<file path="config.mk">
export PLATFORM = ihp-sg13g2
export DESIGN_NAME = instruction_fetch
export DESIGN_NICKNAME = d
export VERILOG_FILES = /design/src/rtl/rv32_pkg.sv /design/src/rtl/instruction_fetch.sv
export SDC_FILE = /design/constraint.sdc
export NUM_CORES = 1
export LEC_CHECK = 0
export BUFFER_PORTS_ARGS = -buffer_cell sg13g2_buf_2
export CAP_MARGIN = 40
export CORE_AREA = 30 30 206 209
export CTS_BUF_LIST = sg13g2_buf_8 sg13g2_buf_16
export DETAILED_ROUTE_END_ITERATION = 7
export DIE_AREA = 0 0 236 239
export GPL_TIMING_DRIVEN = 0
export PLACE_DENSITY = 0.76
export SLEW_MARGIN = 20
export SYNTH_ARGS = -nofsm -noshare
export SYNTH_HDL_FRONTEND = slang
export SYNTH_SLANG_ARGS = --single-unit
</file>
<file path="constraint.sdc">
create_clock -name clk -period 4.55 [get_ports clk]
set_input_delay 0.91 -clock clk [delete_from_list [all_inputs] [get_ports clk]]
set_output_delay 0.91 -clock clk [all_outputs]
set_load 0.01 [all_outputs]
</file>
<file path="src/rtl/rv32_pkg.sv">
// Shared RV32I pipeline definitions.
// Holds the fetch FSM encoding and the basic machine widths.
package rv32_pkg;

    localparam int XLEN        = 32;
    localparam int INSTR_BYTES = 4;

    localparam logic [XLEN-1:0] DEFAULT_RESET_PC = 32'h0000_0000;

    typedef enum logic [1:0] {
        IDLE,
        RUN,
        FAULT
    } fetch_state_t;

endpackage

</file>
<file path="src/rtl/instruction_fetch.sv">
// IF stage: owns the PC, drives instruction memory and holds one
// registered fetch slot handed to decode over valid/ready.
module instruction_fetch
    import rv32_pkg::*;
#(
    parameter logic [XLEN-1:0] RESET_PC = DEFAULT_RESET_PC
) (
    input  logic            clk,
    input  logic            reset_n,
    input  logic            fetch_en,
    output logic [XLEN-1:0] imem_addr,
    input  logic [XLEN-1:0] imem_rd_instr,
    input  logic            redirect_valid,
    input  logic [XLEN-1:0] redirect_pc,
    output logic            out_valid,
    input  logic            out_ready,
    output logic [XLEN-1:0] out_instr,
    output logic [XLEN-1:0] out_pc,
    output logic [XLEN-1:0] out_pc_plus4,
    output logic            fault,
    output logic [XLEN-1:0] fault_pc,
    output logic [XLEN-1:0] fetch_count
);

    localparam logic [XLEN-1:0] STEP = XLEN'(INSTR_BYTES);

    fetch_state_t    state;
    fetch_state_t    state_nxt;
    logic [XLEN-1:0] pc;

    logic accept;
    logic redir_ok;
    logic redir_bad;
    logic do_load;

    always_ff @(posedge clk or negedge reset_n) begin
        if (!reset_n) begin
            state <= IDLE;
        end else begin
            state <= state_nxt;
        end
    end

    // A redirect seen in IDLE retargets the PC but does not start fetching.
    always_comb begin
        state_nxt = state;
        unique case (state)
            IDLE: begin
                if (redir_bad) begin
                    state_nxt = FAULT;
                end else if (!redirect_valid && fetch_en) begin
                    state_nxt = RUN;
                end
            end
            RUN: begin
                if (redir_bad) begin
                    state_nxt = FAULT;
                end else if (!fetch_en) begin
                    state_nxt = IDLE;
                end
            end
            FAULT: state_nxt = FAULT;
            default: state_nxt = IDLE;
        endcase
    end

    always_comb begin
        accept    = out_valid & out_ready;
        redir_ok  = 1'b0;
        redir_bad = 1'b0;
        do_load   = 1'b0;
        if (state != FAULT) begin
            if (redirect_valid) begin
                redir_ok  = (redirect_pc[1:0] == 2'b00);
                redir_bad = (redirect_pc[1:0] != 2'b00);
            end else if (fetch_en && (!out_valid || out_ready)) begin
                do_load = 1'b1;
            end
        end
    end

    always_ff @(posedge clk or negedge reset_n) begin
        if (!reset_n) begin
            pc        <= RESET_PC;
            out_valid <= 1'b0;
            out_instr <= '0;
            out_pc    <= '0;
            fault     <= 1'b0;
            fault_pc  <= '0;
        end else begin
            if (redir_bad) begin
                fault     <= 1'b1;
                fault_pc  <= redirect_pc;
                out_valid <= 1'b0;
            end else if (redir_ok) begin
                pc        <= redirect_pc;
                out_valid <= 1'b0;
            end else if (do_load) begin
                out_instr <= imem_rd_instr;
                out_pc    <= pc;
                pc        <= pc + STEP;
                out_valid <= 1'b1;
            end else if (accept) begin
                out_valid <= 1'b0;
            end
        end
    end

    // The handshake still counts on the edge that takes a redirect.
    always_ff @(posedge clk or negedge reset_n) begin
        if (!reset_n) begin
            fetch_count <= '0;
        end else if (accept && state != FAULT) begin
            fetch_count <= fetch_count + 1'b1;
        end
    end

    assign imem_addr    = pc;
    assign out_pc_plus4 = out_pc + STEP;

endmodule

</file>
== After elaboration in Yosys (flattened, before gate mapping) ==
Cells that the tools add are included.
Word-level totals
  register bits: 164
  output and inout port bits: 194
Operators by class
  $add $sub $neg: 3
  equal/unequal tests: 5
  mux-type cells: 18
  bitwise logic cells: 3
  reductions and logical operators: 14
Operators with widths (number)
  $add A32 B3 Y32 const B: 2
  $mux W32: 2
  $add A32 B1 Y32 const B: 1
  $mux W1: 11
  $mux W2: 4
  $ne A3 B3 Y1 const B: 2
  $pmux W2 S3: 1
  $logic_not A2 Y1: 2
  $reduce_and A2 Y1: 2
  $reduce_bool A2 Y1: 2
  $reduce_bool A4 Y1: 1
  $logic_and A1 B1 Y1: 3
  $reduce_and A3 Y1: 1
  $eq A2 B1 Y1 const B: 1
  $eq A2 B2 Y1 const B: 1
  $logic_not A1 Y1: 2
  $ne A2 B2 Y1 const B: 1
  $not A1 Y1: 2
  $and A1 B1 Y1: 1
  $logic_or A1 B1 Y1: 1

== Logic depth before layout (Yosys ltp) ==
  depth after elaboration: 9
  depth in mapped cells: 9

== Worst setup path before layout ==
OpenSTA, ideal clock, no wires.
  kind: register to output
  from: reg out_pc[2]
  to: out out_pc_plus4[21]
  arrival time: 1.254 ns
  setup slack: 2.386 ns
  stages on the path, launching flop included: 7
  buffers on the path: 1
  path through: dfrbpq_1 > nand4_1 > nor4_2 > and4_2 > buf_8 > nand4_1 > xnor2_1
Between the ends
  longest elaborated chain between the ends: 1
Ends and longest elaborated chain
  start: declaration: RTL line instruction_fetch.sv:18  | output logic [XLEN-1:0] out_pc,
  start signal: assignment: RTL line instruction_fetch.sv:100  | out_pc <= pc;
  $add A32 B3 Y32: RTL line instruction_fetch.sv:119  | assign out_pc_plus4 = out_pc + STEP;
  end: declaration: RTL line instruction_fetch.sv:19  | output logic [XLEN-1:0] out_pc_plus4,
No other way between the ends.

== Worst setup path in the final report ==
Ends and elaborated chain as after synthesis.

==> impl_metrics.toml <==
[clocking]
clock_slew_at_reported_path_ffs_ns = 0.03
worstSkewPairLatency_ns = 0.38
cts_resized = 0
clock_tree.buffer_depth = 3
holdBufCountCts = 0
tritoncts = "done"
ctsHtreeMaxLevel = 5
clockRootBuffer = "sg13g2_buf_8"
clock_sinks = 160
numCtsBuffers = 49
postCtsSetupRepairBufs = 0

[timing]
maxSlewHeadroom_pct = 85.42
period_share_pct = 64.79
worst-slew-pin-transition_ns = 0.3656
setup_tns_ns = 0
period_minus_slack_ns = 2.948
drv_fanout = 1
setup_repair_after_global_routing_missed_its_margin = "no"
drv_slew = 0
timing_hold_violations_final = 0
clock-skew-final_ns = 0.01392
final.setup.worst_slack_ns = 1.602
fmaxAchievable_mhz = 339.2
setup_viol_count_final = 0

[pwr]
netSwitchingPower_mw = 1.519
power_per_cell_area_mw_per_mm2 = 332.3
peakVddDrop_uv = 2766
relative_contribution_of_the_clock_network_to_total_power_pct = 25.4
total_leakage_power_nw = 968.8
seq_power_share_pct = 50.2
internal_power_mw = 4.441
combPwrFrac_pct = 24.4
swShare_pct = 25.48

[drt]
detail-route-antenna-nets = 0
drc = 0
drt-pass1-iter-count = 4
total_routed_wire_length_on_the_metal2_layer_mm = 19.76
dr_wl_metal4_mm = 1.076
wire_per_inst_um = 35.32
detail_route.vias_per_cell = 6.012
routed-via-count = 6270
metal3WireLength_mm = 16.00
drtIter0Drc = 315
drt-total-wl_mm = 36.83

[min_path]
holdCritPathClass = "reg -> reg"
min-delay-start = "fetch_count[31]"

[worst_setup_path]
worst-endpoint-required_ns = 3.64
crit_arrival_ns = 2.04
reg2reg_slack_ns = 2.38
worst_setup_path_start_kind = "register"
rr_startpoint = "state[0]"
critical_path_class = "reg -> out"
worstRegToRegCells = 11
setup.worst_path.start = "out_pc[2]"
worstSetupEndpointType = "output port"
r2r-end = "out_instr[9]"
cp_max_fo = 8
critPathCapture = "out_pc_plus4[21]"

[die]
design.die.area_mm2 = 0.05640
std_cell_rows = 47
design.core.area_mm2 = 0.03121
fp.dieW_um = 236
dieHeight_um = 239
top_level_ports = 263
floorplan.tapcells = 0
initial_standard_cell_utilization_of_the_core_pct = 43.88

[synthesis]
yosys_register_bits = 160
syn_avg_cell_area_um2 = 20.14
syn_inst = 680
synth-main-ff-cell = "sg13g2_dfrbpq_1"
synth-warning-count = 1
share_of_synthesized_area_occupied_by_flip_flops_and_latches_pct = 57.24
synth_top_area_cell = "sg13g2_dfrbpq_1"
synth_cell_types = 34
synth_top_cell_area_share_pct = 57.24
synth_top_area_cells = "sg13g2_dfrbpq_1 (57%), sg13g2_mux2_1 (11%), sg13g2_xnor2_1 (5.4%)"
mappedNetlistArea_mm2 = 0.01370

[run_status]
status = "finished, violations left"
failing_checks = "max-fanout violations"

[layout]
insertedDiodeCount = 0
finish.net_count = 1114
area.growth.synth_to_final_pct = 31.01
drive_above_1_share_pct = 31.54
final_cell_mix = "sg13g2_buf_2 (269), sg13g2_dfrbpq_1 (160), sg13g2_mux2_1 (82)"
commonest_non_fill_non_tap_cell_in_the_layout = "sg13g2_buf_2"

[global_routing]
globalRouteTotalUtil_pct = 8.510
grt_start_max_net_pins = 17
grt_first_pass_wirelength_mm = 52.95
grt_overflow_total = 0
via_count_of_the_first_global_routing_pass = 6573
antenna_found_initial = 0

[flow_run]
cap_viol_max_count = 0

[placed_design]
hpwlAfterDp_mm = 29.77
port-buffer-count = 256
dp_slack_ns = 1.807
place.gp.congestion = 0.5733
flip-flops by register name, summed over array words and instances, names as in the netlist:
signal,flops
fault_pc,32
state,2
out_pc,30
out_instr,32
out_valid,1
fetch_count,32
imem_addr,30
fault,1
cell families after synthesis:
| group | after synthesis | share of synthesized area, % |
|---|---|---|
| simple gates | 237 | 16.00 |
| flops | 160 | 57.24 |
| xor+xnor | 73 | 7.737 |
| other cells | 1 | 0.05300 |
| buf+inv | 70 | 4.028 |
| mux | 83 | 11.01 |
| compound gates | 56 | 3.932 |
worst max-delay path, stage by stage (launching register included):
cell and delay (ns):
sg13g2_dfrbpq_1 0.25, sg13g2_nand4_1 0.27, sg13g2_nor4_2 0.25, sg13g2_and4_2 0.26, sg13g2_buf_8 0.08, sg13g2_buf_1 0.15
sg13g2_nand4_1 0.17, sg13g2_xnor2_1 0.12, sg13g2_buf_2 0.10
power by group through the flow:
| stage | combinational [mW] | clock, mW | sequential, mW |
|---|---|---|---|
| 2_1_floorplan | 0.577 | 0 | 3.03 |
| 3_3_place_gp | 1.43 | 0 | 2.99 |
| 3_5_place_dp | 1.47 | 0 | 3.00 |
| 4_1_cts | 1.48 | 1.53 | 2.99 |
| 5_1_grt | 1.58 | 1.59 | 3.05 |
| 6_report | 1.45 | 1.52 | 2.99 |
synthesized netlist by cell type, types with 2 or more instances:
cell,count
sg13g2_nor2_1,21
sg13g2_nand2_1,69
sg13g2_buf_1,28
sg13g2_a22oi_1,10
sg13g2_buf_8,3
sg13g2_nand4_1,33
sg13g2_xor2_1,22
sg13g2_nand3_1,45
sg13g2_o21ai_1,39
sg13g2_or4_1,2
sg13g2_and3_1,8
sg13g2_nor3_1,9
sg13g2_buf_4,2
sg13g2_nand2b_1,9
sg13g2_and4_1,7
sg13g2_mux2_1,82
sg13g2_dfrbpq_1,160
sg13g2_xnor2_1,51
sg13g2_a21oi_1,4
sg13g2_a21o_1,2
sg13g2_and2_1,21
sg13g2_buf_2,13
sg13g2_nor4_2,3
sg13g2_or3_1,4
sg13g2_inv_1,24
cell type report:
type                       instances  area (um2)
sequential                       160        7838
fill                            1609       13270
multi-input combinational        449        5298
inverter                          24       130.6
timing repair buffer             309        2707
tie                                6       43.55
clock buffer                      49        1504
buffer                            46       420.9
stage by stage:
stage	hold WS, ns	total power [mW]	cells	util [%]	cell area (um2)
5_1_grt	0.3015	6.221	1043	57.49	17940
6_report	0.2751	5.962	1043	57.49	17940
3_5_place_dp	0.2708	4.470	994	52.67	16440
3_3_place_gp	0.2703	4.419	941	51.44	16050
4_1_cts	0.2778	6.000	1043	57.49	17940
2_1_floorplan	0.2461	3.607	685	-	13730
how the worst min path moves through the flow:
stage                                  to  depth (start not counted)  slack (ns)
after floorplan                  state[0]                          1        0.25
after global placement           state[0]                          1        0.27
after detailed placement  fetch_count[31]                          1        0.27
after CTS                 fetch_count[31]                          1        0.28
after global routing         fault_pc[15]                          2        0.30
final                     fetch_count[31]                          1        0.28
per-layer routing:
layer	vias up	part of all wire (%)	global-route usage [%]
Metal5	-	0	0
Metal4	0	2.9	0.1829
Metal3	124	43	12.99
Metal2	2952	54	21.73
Metal1	3194	-	-
Note: power is estimated with default switching activity, not from simulation.
